===== config.mk =====
export PLATFORM = asap7
export DESIGN_NAME = fetch_queue_flat
export DESIGN_NICKNAME = d
export VERILOG_FILES = /design/src/rtl/fetch_queue_if.sv /design/src/rtl/fetch_queue.sv /design/src/flat_wrapper.sv
export SDC_FILE = /design/constraint.sdc
export NUM_CORES = 1
export LEC_CHECK = 0
export BUFFER_PORTS_ARGS = -buffer_cell BUFx2_ASAP7_75t_R
export CORE_MARGIN = 2
export CORE_UTILIZATION = 60
export CORNER = BC
export DETAILED_ROUTE_END_ITERATION = 10
export PLACE_DENSITY = 0.82
export SLEW_MARGIN = 10
export SYNTH_ARGS = -nofsm -noshare
export SYNTH_HDL_FRONTEND = slang
export SYNTH_SLANG_ARGS = --single-unit

===== constraint.sdc =====
# times in ps, capacitances in fF
create_clock -name clk -period 250 [get_ports clk]
set_clock_uncertainty 20 [all_clocks]
set_input_delay 50 -clock clk [delete_from_list [all_inputs] [get_ports clk]]
set_output_delay 50 -clock clk [all_outputs]
set_load 3 [all_outputs]

===== src/rtl/fetch_queue_if.sv =====
// Decode-side handshake bundle for fetch_queue.
// master = fetch stage, slave = decode.
interface fetch_queue_if #(
    parameter int ADDR_W = 8,
    parameter int DATA_W = 16
);
    logic [DATA_W-1:0] instr;
    logic [ADDR_W-1:0] instr_pc;
    logic              instr_valid;
    logic              instr_ready;

    modport master (
        output instr,
        output instr_pc,
        output instr_valid,
        input  instr_ready
    );

    modport slave (
        input  instr,
        input  instr_pc,
        input  instr_valid,
        output instr_ready
    );
endinterface


===== src/rtl/fetch_queue.sv =====
// Instruction fetch stage: PC, ROM read issue, tagged word FIFO, redirect.
// Optional FETCH_STALL_COUNT_EN adds a saturating decode-starvation counter.
module fetch_queue #(
    parameter int              ADDR_W   = 8,
    parameter int              DATA_W   = 16,
    parameter int              DEPTH    = 4,
    parameter logic [ADDR_W-1:0] RESET_PC = '0,
    localparam int             PTR_W    = $clog2(DEPTH),
    localparam int             CNT_W    = PTR_W + 1
) (
    input  logic              clk,
    input  logic              reset,
    output logic [ADDR_W-1:0] rom_address,
    output logic              rom_read_enable,
    input  logic [DATA_W-1:0] rom_data,
    fetch_queue_if.master     dq,
    input  logic              redirect,
    input  logic [ADDR_W-1:0] redirect_pc,
`ifdef FETCH_STALL_COUNT_EN
    output logic [15:0]       stall_count,
`endif
    output logic [CNT_W-1:0]  fifo_count
);
    localparam int CW1 = CNT_W + 1;

    logic [ADDR_W-1:0] pc;
    logic              inflight;
    logic [ADDR_W-1:0] inflight_pc;
    logic [DATA_W-1:0] mem_data [DEPTH];
    logic [ADDR_W-1:0] mem_pc   [DEPTH];
    logic [PTR_W-1:0]  rd_ptr;
    logic [PTR_W-1:0]  wr_ptr;
    logic [PTR_W-1:0]  rd_nxt;
    logic [CNT_W-1:0]  count;
    logic [CW1-1:0]    credit;
    logic              issue;
    logic              push;
    logic              pop;

    // Credit counts the in-flight read so a push can never overflow.
    assign credit = {1'b0, count} + CW1'(inflight);
    assign issue  = !reset && !redirect && (credit < CW1'(DEPTH));
    assign push   = inflight;
    assign pop    = dq.instr_valid && dq.instr_ready;
    assign rd_nxt = rd_ptr + 1'b1;

    assign rom_address     = pc;
    assign rom_read_enable = issue;
    assign fifo_count      = count;
    assign dq.instr_valid  = (count != '0);

    always_ff @(posedge clk) begin
        if (!reset && !redirect && push) begin
            mem_data[wr_ptr] <= rom_data;
            mem_pc[wr_ptr]   <= inflight_pc;
        end
    end

    always_ff @(posedge clk) begin
        if (reset) begin
            pc          <= RESET_PC;
            inflight    <= 1'b0;
            inflight_pc <= '0;
            count       <= '0;
            rd_ptr      <= '0;
            wr_ptr      <= '0;
            dq.instr    <= '0;
            dq.instr_pc <= '0;
        end else if (redirect) begin
            pc       <= redirect_pc;
            inflight <= 1'b0;
            count    <= '0;
            rd_ptr   <= '0;
            wr_ptr   <= '0;
        end else begin
            if (issue) begin
                pc <= pc + 1'b1;
            end
            inflight    <= issue;
            inflight_pc <= pc;
            if (push) begin
                wr_ptr <= wr_ptr + 1'b1;
            end
            if (pop) begin
                rd_ptr <= rd_nxt;
            end
            unique case (1'b1)
                (push && !pop): count <= count + 1'b1;
                (pop && !push): count <= count - 1'b1;
                default:        count <= count;
            endcase
            // Head registers track what the FIFO head will be after this edge.
            if (pop) begin
                if (count > CNT_W'(1)) begin
                    dq.instr    <= mem_data[rd_nxt];
                    dq.instr_pc <= mem_pc[rd_nxt];
                end else if (push) begin
                    dq.instr    <= rom_data;
                    dq.instr_pc <= inflight_pc;
                end
            end else if (count == '0 && push) begin
                dq.instr    <= rom_data;
                dq.instr_pc <= inflight_pc;
            end
        end
    end

`ifdef FETCH_STALL_COUNT_EN
    always_ff @(posedge clk) begin
        if (reset) begin
            stall_count <= '0;
        end else if (dq.instr_ready && !dq.instr_valid
                     && stall_count != 16'hFFFF) begin
            stall_count <= stall_count + 16'd1;
        end
    end
`endif
endmodule


===== src/flat_wrapper.sv =====
// flat-port wrapper written by rule: the top's interface ports become plain ports
module fetch_queue_flat 
#(
    parameter int              ADDR_W   = 8,
    parameter int              DATA_W   = 16,
    parameter int              DEPTH    = 4,
    parameter logic [ADDR_W-1:0] RESET_PC = '0,
    localparam int             PTR_W    = $clog2(DEPTH),
    localparam int             CNT_W    = PTR_W + 1
)
  (clk, reset, rom_address, rom_read_enable, rom_data, redirect, redirect_pc, fifo_count, dq_instr, dq_instr_pc, dq_instr_valid, dq_instr_ready);
  fetch_queue_if #(.ADDR_W(ADDR_W), .DATA_W(DATA_W)) dq_i ();
  input  logic clk;
  input  logic reset;
  output logic [ADDR_W-1:0] rom_address;
  output logic rom_read_enable;
  input  logic [DATA_W-1:0] rom_data;
  input  logic redirect;
  input  logic [ADDR_W-1:0] redirect_pc;
  output logic [CNT_W-1:0] fifo_count;
  output wire logic [$bits(dq_i.instr)-1:0] dq_instr;
  output wire logic [$bits(dq_i.instr_pc)-1:0] dq_instr_pc;
  output wire logic [$bits(dq_i.instr_valid)-1:0] dq_instr_valid;
  input wire logic [$bits(dq_i.instr_ready)-1:0] dq_instr_ready;
  assign dq_instr = dq_i.instr;
  assign dq_instr_pc = dq_i.instr_pc;
  assign dq_instr_valid = dq_i.instr_valid;
  assign dq_i.instr_ready = dq_instr_ready;
  fetch_queue #(.ADDR_W(ADDR_W), .DATA_W(DATA_W), .DEPTH(DEPTH), .RESET_PC(RESET_PC)) u_core (.clk(clk), .reset(reset), .rom_address(rom_address), .rom_read_enable(rom_read_enable), .rom_data(rom_data), .dq(dq_i), .redirect(redirect), .redirect_pc(redirect_pc), .fifo_count(fifo_count));
endmodule

==> reports/qor.json, run 1 <==
{
  "sta": {
    "rsz0062_at_grt": "yes",
    "max_clock_freq_mhz": 4090,
    "slew_viol_final": 0,
    "final.setup.worst_slack_ps": 5.73,
    "final_min_period_over_clock_period": 0.977,
    "layout_min_cycle_time_ps": 244,
    "max_slew_margin": 0.781,
    "final-setup-viol-count": 0,
    "tightest_slew_ps": 70.2,
    "finalHoldViolCount": 0
  },
  "clock_tree": {
    "worstSkewPairLatency_ps": 62,
    "cts-root-buf": "BUFx4",
    "clkSinkCount": 144,
    "cts_max_level": 4,
    "cts-buffers-inserted": 17,
    "worst_setup_hold_path_clk_slew_ps": 12,
    "clock_path_buffers": 2,
    "cts_tree": "built"
  },
  "worst_setup_path": {
    "reg2reg_setup_slack_ps": 10,
    "worst_r2r_path_depth": 7,
    "path_max_fanout": 7,
    "critPathKind": "register to output pin",
    "cp.arrival_ps": 174,
    "critical_path.reg2reg.endpoint": "u_core.dq.instr[2]$_SDFFE_PP0P_",
    "r2r-start": "u_core.fifo_count[1]$_SDFFE_PP0P_",
    "crit_path_start_kind": "register",
    "worstPathRequired_ps": 180,
    "setup.worst_path.end_class": "output pin"
  },
  "power_and_ir_drop": {
    "power_report.internal_total_mw": 1.62,
    "p_seq_frac": 0.493,
    "power_frac_clock": 0.393,
    "ir_drop_mv": 6.29,
    "combPwrFrac": 0.113,
    "powerDensity_nw_per_um2": 19500,
    "power.switching_mw": 0.500,
    "static-leakage-power_nw": 67.2,
    "switching_fraction": 0.235
  },
  "min_path": {
    "whs_path_depth": 3,
    "hold_class": "input pin to register",
    "hold_path.startpoint": "rom_data[9]",
    "holdPathEnd": "u_core.mem_data[3][9]$_DFFE_PP_"
  },
  "finish": {
    "area_growth_pct": 16.1,
    "cell_area_after_layout_um2": 109,
    "final_net_count": 810,
    "num_antenna_cells": 0,
    "fillerInstances": 719,
    "fraction_of_layout_cells_with_a_size_suffix_above_1": 0.362,
    "multi_input_comb_area_um2": 45.4,
    "sequential_cell_area_um2": 42.0
  },
  "placed_design": {
    "pre_cts_ws_ps": 16.5,
    "gp_routability_congestion": 0.575,
    "placed_area_um2": 99.5,
    "detailedPlacementHpwl_um": 1300,
    "buffer_ports.inserted": 64
  },
  "drt": {
    "finalWirelength_um": 1910,
    "detail_route.wl_per_cell_um": 2.16,
    "post-route-drc-count": 0,
    "m4_wirelength_um": 192,
    "m3RoutedLength_um": 978,
    "drt-vias-per-instance": 7.36,
    "route.vias.total": 6512,
    "antenna_violating_nets_left": 0,
    "drt-pass1-iter-count": 4,
    "detail_route.iter0.violations": 152,
    "routed_length_on_m2_um": 695
  },
  "synthesis": {
    "netlist_top_cells_area": "DFFHQNx1 (45%), AO21x1 (7.4%), NOR2x1 (6.5%), AND2x2 (5.8%), AO221x1 (5.6%)",
    "yosys.area.top_type": "DFFHQNx1",
    "synth_most_common_cell": "DFFHQNx1",
    "post_synth_top_area_share": 0.448,
    "avg_cell_area_syn_um2": 0.141,
    "synthCells": 666,
    "ys_async_sr_fraction": 0,
    "synth-main-ff-cell": "DFFHQNx1",
    "synth_fa_ha_area_frac": 0,
    "synth_compound_area_frac": 0.290,
    "synth_common_cells": "DFFHQNx1 (144), AO21x1 (79), NOR2x1 (70)",
    "syn_nets": 694,
    "ys.warnings.count": 1,
    "synth_comb_area_leader": "compound AO/OA/AOI/OAI gates",
    "syn_area_um2": 93.7,
    "post_synth_num_cell_types": 34,
    "synth.yosys.seq_area_share": 0.448,
    "synthSimpleGateAreaFrac": 0.183,
    "synth_xor_xnor_area_share": 0.0120,
    "yosys_register_bits": 144
  },
  "floorplan": {
    "die_w_um": 16.5,
    "die_height_um": 16.5,
    "dieArea_um2": 272,
    "core-area_um2": 151,
    "floorplan.initialDensity": 0.621,
    "placement_rows": 45,
    "ioPinCount": 65
  },
  "grt": {
    "grt_max_degree": 42,
    "gr-usage-all-layers": 0.0864,
    "grt_pass1_vias": 6043,
    "overflow": 0,
    "grt_pass1_wl_um": 3000
  },
  "status": {
    "outcome": "complete, no violations"
  },
  "flow_run": {
    "max-cap-violations": 0
  }
}
## logic make-up (layout without fill, tap and decap cells)
logic type	after synthesis	after routing
AOI/OAI and AO/OA	228	228
xor gates and xnor gates	7	7
buffers and inverters	99	228
DFF	144	144
and+or+nand+nor	188	188
## layout make-up
cell class | count | area share
multi-input cells | 423 | 0.418
flip-flops and latches | 144 | 0.386
repair buffers | 147 | 0.106
clock inverters | 3 | 0.00201
well taps | 90 | 0.0241
inverters | 49 | 0.0201
clock buffers | 29 | 0.0436
## what timing repair did
item | in CTS | in global routing
hold endpoints to repair | 85 | 4
pin swaps | 2 | 2
setup endpoints to repair | 1 | 2
hold buffers | 48 | 3
gates resized for setup | 3 | 2
setup buffers | 3 | 2
## power groups by stage
| stage | logic [mW] | clock network [mW] | registers (mW) |
|---|---|---|---|
| final | 0.241 | 0.836 | 1.05 |
| after floorplan | 0.179 | 0 | 1.07 |
| after detailed placement | 0.220 | 0 | 1.07 |
| after global placement | 0.217 | 0 | 1.07 |
| after CTS | 0.238 | 0.836 | 1.05 |
| after global routing | 0.252 | 0.864 | 1.05 |
## through the flow
stage,instances,hold slack (ps),TNS (ps),utilization,power (mW)
global route,885,0.226,-0.694,0.720,2.17
global placement,797,14.9,0,0.659,1.29
floorplan,666,13.8,0,-,1.24
detailed placement,797,15.2,0,0.659,1.29
CTS,880,0.157,0,0.717,2.12
finish,885,1.28,0,0.720,2.12
## flip-flops by register name (all words and copies together), names as in the netlist
signal	count
u_core.inflight_pc	8
u_core.dq.instr_pc	8
u_core.mem_pc	32
u_core.inflight	1
u_core.fifo_count	3
u_core.rom_address	8
u_core.dq.instr	16
u_core.wr_ptr	2
u_core.rd_ptr	2
u_core.mem_data	64
## cells in the final DEF, fill, tap and decap left out, types with 2 or more instances in the layout
cell and n:
BUFx4f 4, OR2x2 2, OAI21x1 4, AOI22x1 5, DFFHQNx1 143, AO21x1 79, AOI211x1 2, AOI21x1 45
AO22x1 2, OR4x1 8, NAND2x2 2, OA21x2 16, NAND2x1 18, NOR2x1 70, AND2x2 62, BUFx10 16
XNOR2x2 6, AND2x4 2, BUFx3 28, OR3x1 4, AO221x1 36, INVx3 4, INVx1 47, AND4x1 3
AO32x1 7, BUFx2 120, OA211x2 12, BUFx6f 5, AND3x1 12, AOI221x1 20, BUFx12 2
## worst max-delay path, cell delays in order (launching register included)
cell and delay (ps):
DFFHQNx2 43, BUFx3 21, AND2x4 19, NAND2x2 10, BUFx2 19
## layer usage
layer,part of all wire,track usage,vias to the layer above
M2,0.36,0.185,3522
M1,-,-,2562
M5,0.024,0.0187,0
M7,0,0,-
M6,0,0,0
M3,0.51,0.182,387
M4,0.10,0.0316,41
## worst max path at each step
stage | endpoint | slack, ps | from
6_report | dq_instr_valid | 6 | u_core.fifo_count[1]$_SDFFE_PP0P_
3_3_place_gp | rom_read_enable | 21 | redirect
3_5_place_dp | u_core.dq.instr[4]$_SDFFE_PP0P_ | 16 | u_core.fifo_count[1]$_SDFFE_PP0P_
5_1_grt | dq_instr_valid | -0.7 | u_core.fifo_count[1]$_SDFFE_PP0P_
2_1_floorplan | u_core.mem_pc[3][2]$_DFFE_PP_ | 36 | reset
4_1_cts | rom_read_enable | 2 | u_core.fifo_count[1]$_SDFFE_PP0P_
Note: power is estimated with default switching activity, not from simulation.
==> run 2: changes to the inputs <==
--- a/config.mk
+++ b/config.mk
@@ -11,6 +11,7 @@
 export CORNER = BC
 export DETAILED_ROUTE_END_ITERATION = 10
 export PLACE_DENSITY = 0.82
+export REMOVE_ABC_BUFFERS = 1
 export SLEW_MARGIN = 10
 export SYNTH_ARGS = -nofsm -noshare
 export SYNTH_HDL_FRONTEND = slang
==> run 2 against run 1 <==
Compared with the run above: fmax shrank 0.53%; first-iteration DRC count grew 70%; register-to-register slack about the same.
==> reports/qor.json, run 2 (synthesis gave the netlist of run 1 again) <==
{
  "worst_setup_path": {
    "worstPathRequired_ps": 180,
    "setup.worst_path.end_class": "output pin",
    "critPathKind": "register to output pin",
    "path_max_fanout": 3,
    "crit_path_start_kind": "register",
    "cp.arrival_ps": 176
  },
  "power_and_ir_drop": {
    "p_seq_frac": 0.492,
    "ir_drop_mv": 6.98,
    "power_report.internal_total_mw": 1.63,
    "combPwrFrac": 0.115,
    "power.switching_mw": 0.503,
    "switching_fraction": 0.236,
    "power_frac_clock": 0.393,
    "powerDensity_nw_per_um2": 19500,
    "static-leakage-power_nw": 67.9
  },
  "drt": {
    "route.vias.total": 6602,
    "drt-vias-per-instance": 7.39,
    "antenna_violating_nets_left": 0,
    "finalWirelength_um": 2010,
    "detail_route.iter0.violations": 259,
    "post-route-drc-count": 0,
    "detail_route.wl_per_cell_um": 2.25,
    "drt-pass1-iter-count": 4
  },
  "finish": {
    "num_antenna_cells": 0,
    "multi_input_comb_area_um2": 45.4,
    "largest_reg_flops": 64,
    "sequential_cell_area_um2": 42.0,
    "fraction_of_layout_cells_with_a_size_suffix_above_1": 0.370,
    "final_net_count": 818,
    "mostFrequentLayoutCells": "DFFHQNx1 (142), BUFx2 (127), AO21x1 (79)",
    "fillerInstances": 701,
    "layout_top_registers": "u_core.mem_data: 64 flops, u_core.mem_pc: 32 flops, u_core.dq.instr: 16 flops",
    "top_register": "u_core.mem_data",
    "postLayoutCoreUtil": 0.725,
    "layout.cells.non_filler": 893,
    "area_growth_pct": 16.9,
    "leading_cell_type_in_the_layout_fill_and_taps_excluded": "DFFHQNx1"
  },
  "flow_run": {
    "max-cap-violations": 0
  },
  "clock_tree": {
    "cts-root-buf": "BUFx4",
    "cts-buffers-inserted": 17,
    "clkSinkCount": 144,
    "clock_path_buffers": 2,
    "worst_setup_hold_path_clk_slew_ps": 11,
    "worstSkewPairLatency_ps": 62,
    "cts_max_level": 4,
    "cts_tree": "built"
  },
  "sta": {
    "final_min_period_over_clock_period": 0.982,
    "tightest_slew_ps": 66.9,
    "max_slew_margin": 0.791,
    "final.setup.worst_slack_ps": 4.42,
    "finalHoldViolCount": 0,
    "layout_min_cycle_time_ps": 246,
    "final-setup-viol-count": 0,
    "max_clock_freq_mhz": 4070,
    "rsz0062_at_grt": "yes",
    "slew_viol_final": 0
  },
  "grt": {
    "gr-usage-all-layers": 0.0910,
    "grt_pass1_vias": 6278,
    "grt_max_degree": 42,
    "overflow": 0,
    "grt_pass1_wl_um": 3160
  },
  "floorplan": {
    "ioPinCount": 65,
    "placement_rows": 45,
    "die_w_um": 16.5,
    "floorplan.initialDensity": 0.621,
    "core-area_um2": 151,
    "dieArea_um2": 272,
    "die_height_um": 16.5
  },
  "placed_design": {
    "numPlacedInstances": 794,
    "detailedPlacementHpwl_um": 1280,
    "buffer_ports.inserted": 64,
    "pre_cts_ws_ps": 16.4,
    "gp_routability_congestion": 0.574
  },
  "min_path": {
    "hold_class": "input pin to register"
  },
  "status": {
    "outcome": "complete, no violations"
  }
}
[run 2: power by group through the flow]
stage	logic [mW]	clock network [mW]	registers [mW]
3_5_place_dp	0.220	0	1.07
4_1_cts	0.242	0.842	1.05
5_1_grt	0.257	0.867	1.05
6_report	0.246	0.837	1.05
3_3_place_gp	0.216	0	1.07
2_1_floorplan	0.165	0	1.07
[run 2: final timing paths]
check | start | endpoint | slack, ps | cells past startpoint
max | u_core.fifo_count[1]$_SDFFE_PP0P_ | rom_read_enable | 4 | 4
min | redirect_pc[2] | u_core.rom_address[2]$_SDFFE_PP0P_ | 3 | 4
max reg2reg | u_core.fifo_count[1]$_SDFFE_PP0P_ | u_core.dq.instr[9]$_SDFFE_PP0P_ | 10 | 7
min reg2reg | u_core.mem_pc[2][5]$_DFFE_PP_ | u_core.mem_pc[2][5]$_DFFE_PP_ | 15 | 1
[run 2: critical path: stages (launching register included)]
cell	delay, ps
DFFHQNx2	44
OR3x2	30
NAND3x2	15
INVx3	9
BUFx6f	14
[run 2: area by class of cell]
cell class	count	area share
clock buffer	29	0.0433
timing repair buffer	155	0.112
sequential	144	0.384
tap	90	0.0240
clock inverter	3	0.00200
multi-input combinational	423	0.415
inverter	49	0.0200
[run 2: through the flow]
| step | total power [mW] | area (µm²) | setup TNS, ps | hold slack [ps] |
|---|---|---|---|---|
| after floorplan | 1.23 | 89.6 | -1282 | 13.8 |
| after global placement | 1.29 | 99.3 | 0 | 14.7 |
| after detailed placement | 1.29 | 99.3 | 0 | 15.0 |
| after CTS | 2.13 | 109 | 0 | 0.0631 |
| after global routing | 2.18 | 109 | -2.68 | 1.29 |
| final | 2.13 | 109 | 0 | 3.47 |
[run 2: layer usage]
metal,vias up,track usage,wire [µm]
M3,412,0.188,1010
M7,-,0,0
M5,0,0.0254,60
M4,63,0.0374,228
M2,3548,0.190,707
M6,0,0,0
M1,2579,-,-
[run 2: repair_timing]
item / CTS / global route
hold buffers: 56 / 3
setup buffers: 5 / 3
setup endpoints to repair: 2 / 2
gates resized for setup: 4 / 4
endpoints found under the hold margin: 85 / 4
pin swaps: 2 / 2
==> run 3: changes to the inputs <==
--- a/config.mk
+++ b/config.mk
@@ -6,7 +6,6 @@
 export NUM_CORES = 1
 export LEC_CHECK = 0
 export BUFFER_PORTS_ARGS = -buffer_cell BUFx2_ASAP7_75t_R
-export CORE_MARGIN = 2
 export CORE_UTILIZATION = 60
 export CORNER = BC
 export DETAILED_ROUTE_END_ITERATION = 10
==> run 3 against run 2 <==
Compared with the run above: via count is 1.1% lower; clock power is 23% higher; global-route usage is 2.0 points higher; largest cell class unchanged; sequential share of layout area is 0.25 points lower; first-iteration DRC count is 61% lower; critical path type unchanged; worst setup slack better by 2.2 ps; largest power group unchanged; highest routed layer unchanged; fmax is 0.89% higher; flip-flop and latch count stayed put; sequential power hardly changed; hold slack worse by 0.85 ps.
==> reports/qor.json, run 3 (synthesis gave the netlist of run 1 again) <==
{
  "status": {
    "outcome": "complete, no violations"
  },
  "worst_setup_path": {
    "worst_path_dominant_cell_family": "simple AND/OR/NAND/NOR gates",
    "worstPathRequired_ps": 180,
    "critPathKind": "register to output pin",
    "r2r-start": "u_core.fifo_count[1]$_SDFFE_PP0P_",
    "worst_path_cell_trace": "OR3x2 > NAND3x2 > INVx3 > BUFx6f",
    "path_max_fanout": 3,
    "cp.arrival_ps": 173,
    "critPathMaxStageDelay_ps": 42,
    "critical-path-slowest-cell": "DFFHQNx1",
    "setup.worst_path.start": "u_core.fifo_count[1]$_SDFFE_PP0P_",
    "crit_path_start_kind": "register",
    "path_buf_inv": 2,
    "setup.worst_path.end_class": "output pin"
  },
  "grt": {
    "grt_max_degree": 40,
    "grt_pass1_vias": 6214,
    "overflow": 0,
    "gr-usage-all-layers": 0.111,
    "grt_pass1_wl_um": 2980
  },
  "min_path": {
    "hold_path.startpoint": "reset",
    "hold_class": "input pin to register"
  },
  "sta": {
    "max_slew_margin": 0.770,
    "layout_min_cycle_time_ps": 243,
    "rsz0062_at_grt": "no",
    "tightest_slew_ps": 73.6,
    "final-setup-viol-count": 0,
    "final_min_period_over_clock_period": 0.974,
    "slew_viol_final": 0,
    "finalHoldViolCount": 0,
    "final.setup.worst_slack_ps": 6.59,
    "timing.hold.ws_ps": 2.62,
    "max_clock_freq_mhz": 4110,
    "setup-tns-final_ps": 0
  },
  "finish": {
    "layout.cells.non_filler": 884,
    "postLayoutCoreUtil": 0.730,
    "area_growth_pct": 17.6,
    "layout_top_registers": "u_core.mem_data: 64 flops, u_core.mem_pc: 32 flops, u_core.dq.instr: 16 flops",
    "num_antenna_cells": 0,
    "leading_cell_type_in_the_layout_fill_and_taps_excluded": "DFFHQNx1",
    "top_register": "u_core.mem_data",
    "fraction_of_layout_cells_with_a_size_suffix_above_1": 0.360,
    "mostFrequentLayoutCells": "DFFHQNx1 (144), BUFx2 (115), AO21x1 (79)",
    "cell_area_after_layout_um2": 110,
    "largest_reg_flops": 64,
    "final_net_count": 809
  },
  "power_and_ir_drop": {
    "combPwrFrac": 0.104,
    "switching_fraction": 0.222,
    "post-layout-total-power_mw": 2.31,
    "p_seq_frac": 0.453,
    "powerDensity_nw_per_um2": 21000,
    "power.switching_mw": 0.514,
    "power_report.internal_total_mw": 1.80,
    "static-leakage-power_nw": 69.2,
    "ir_drop_mv": 6.74,
    "power_frac_clock": 0.443
  },
  "clock_tree": {
    "worstSkewPairLatency_ps": 62,
    "clock_path_buffers": 2,
    "clkSinkCount": 144,
    "cts-root-buf": "BUFx4",
    "cts-buffers-inserted": 17,
    "worst_setup_hold_path_clk_slew_ps": 11,
    "cts_tree": "built",
    "cts_max_level": 4
  },
  "drt": {
    "finalWirelength_um": 1860,
    "route.vias.total": 6528,
    "post-route-drc-count": 0,
    "drt-pass1-iter-count": 4,
    "detail_route.wl_per_cell_um": 2.11,
    "antenna_violating_nets_left": 0,
    "drt-vias-per-instance": 7.38,
    "detail_route.iter0.violations": 101
  },
  "placed_design": {
    "numPlacedInstances": 796,
    "gp_routability_congestion": 0.536,
    "buffer_ports.inserted": 64,
    "placed_area_um2": 99.6,
    "detailedPlacementHpwl_um": 1200,
    "pre_cts_ws_ps": 21.1
  },
  "floorplan": {
    "core-area_um2": 151,
    "dieArea_um2": 210,
    "floorplan.initialDensity": 0.621,
    "die_height_um": 14.5,
    "placement_rows": 45,
    "die_w_um": 14.5,
    "ioPinCount": 65
  },
  "flow_run": {
    "max-cap-violations": 0
  }
}
[run 3: cell type report]
cell class | count | area [µm²]
Clock inverter | 3 | 0.248
Tap cell | 90 | 2.62
Sequential cell | 144 | 42.0
Inverter | 49 | 2.19
Multi-Input combinational cell | 423 | 45.4
Timing Repair Buffer | 146 | 11.6
Clock buffer | 29 | 6.02
Fill cell | 673 | 40.8
[run 3: worst paths after layout]
check	slack, ps	end	depth (start not counted)
setup / recovery	7	rom_read_enable	4
hold / removal	3	u_core.inflight_pc[7]$_SDFFE_PP0N_	3
setup reg to reg	7	u_core.dq.instr[11]$_SDFFE_PP0P_	8
hold reg to reg	15	u_core.mem_pc[1][3]$_DFFE_PP_	1
[run 3: routing by layer]
metal / global-route usage / routed length [µm]
M2: 0.238 / 663
M6: 0 / 0
M5: 0.0279 / 36
M4: 0.0334 / 198
M7: 0 / 0
M3: 0.236 / 962
[run 3: worst register-to-register path, stage by stage, from the launching register on]
cell and delay [ps]:
DFFHQNx1 42, BUFx3 17, BUFx3 13, NAND2x2 15, NAND2x1 30, BUFx6f 30
AO221x1 27, AO221x1 23, AOI221x1 11
[run 3: what timing repair did]
action,CTS,global route
hold endpoints to repair,87,17
pin swaps,2,2
hold buffers,44,7
gates resized for setup,5,0
setup endpoints to repair,1,2
setup buffers,4,2
[run 3: power groups by stage]
stage / Clock (mW) / Combinational [mW] / Sequential (mW)
after global placement: 0 / 0.215 / 1.07
after floorplan: 0 / 0.165 / 1.07
after detailed placement: 0 / 0.218 / 1.07
final: 1.03 / 0.240 / 1.05
after global routing: 1.06 / 0.251 / 1.05
after CTS: 1.03 / 0.237 / 1.05
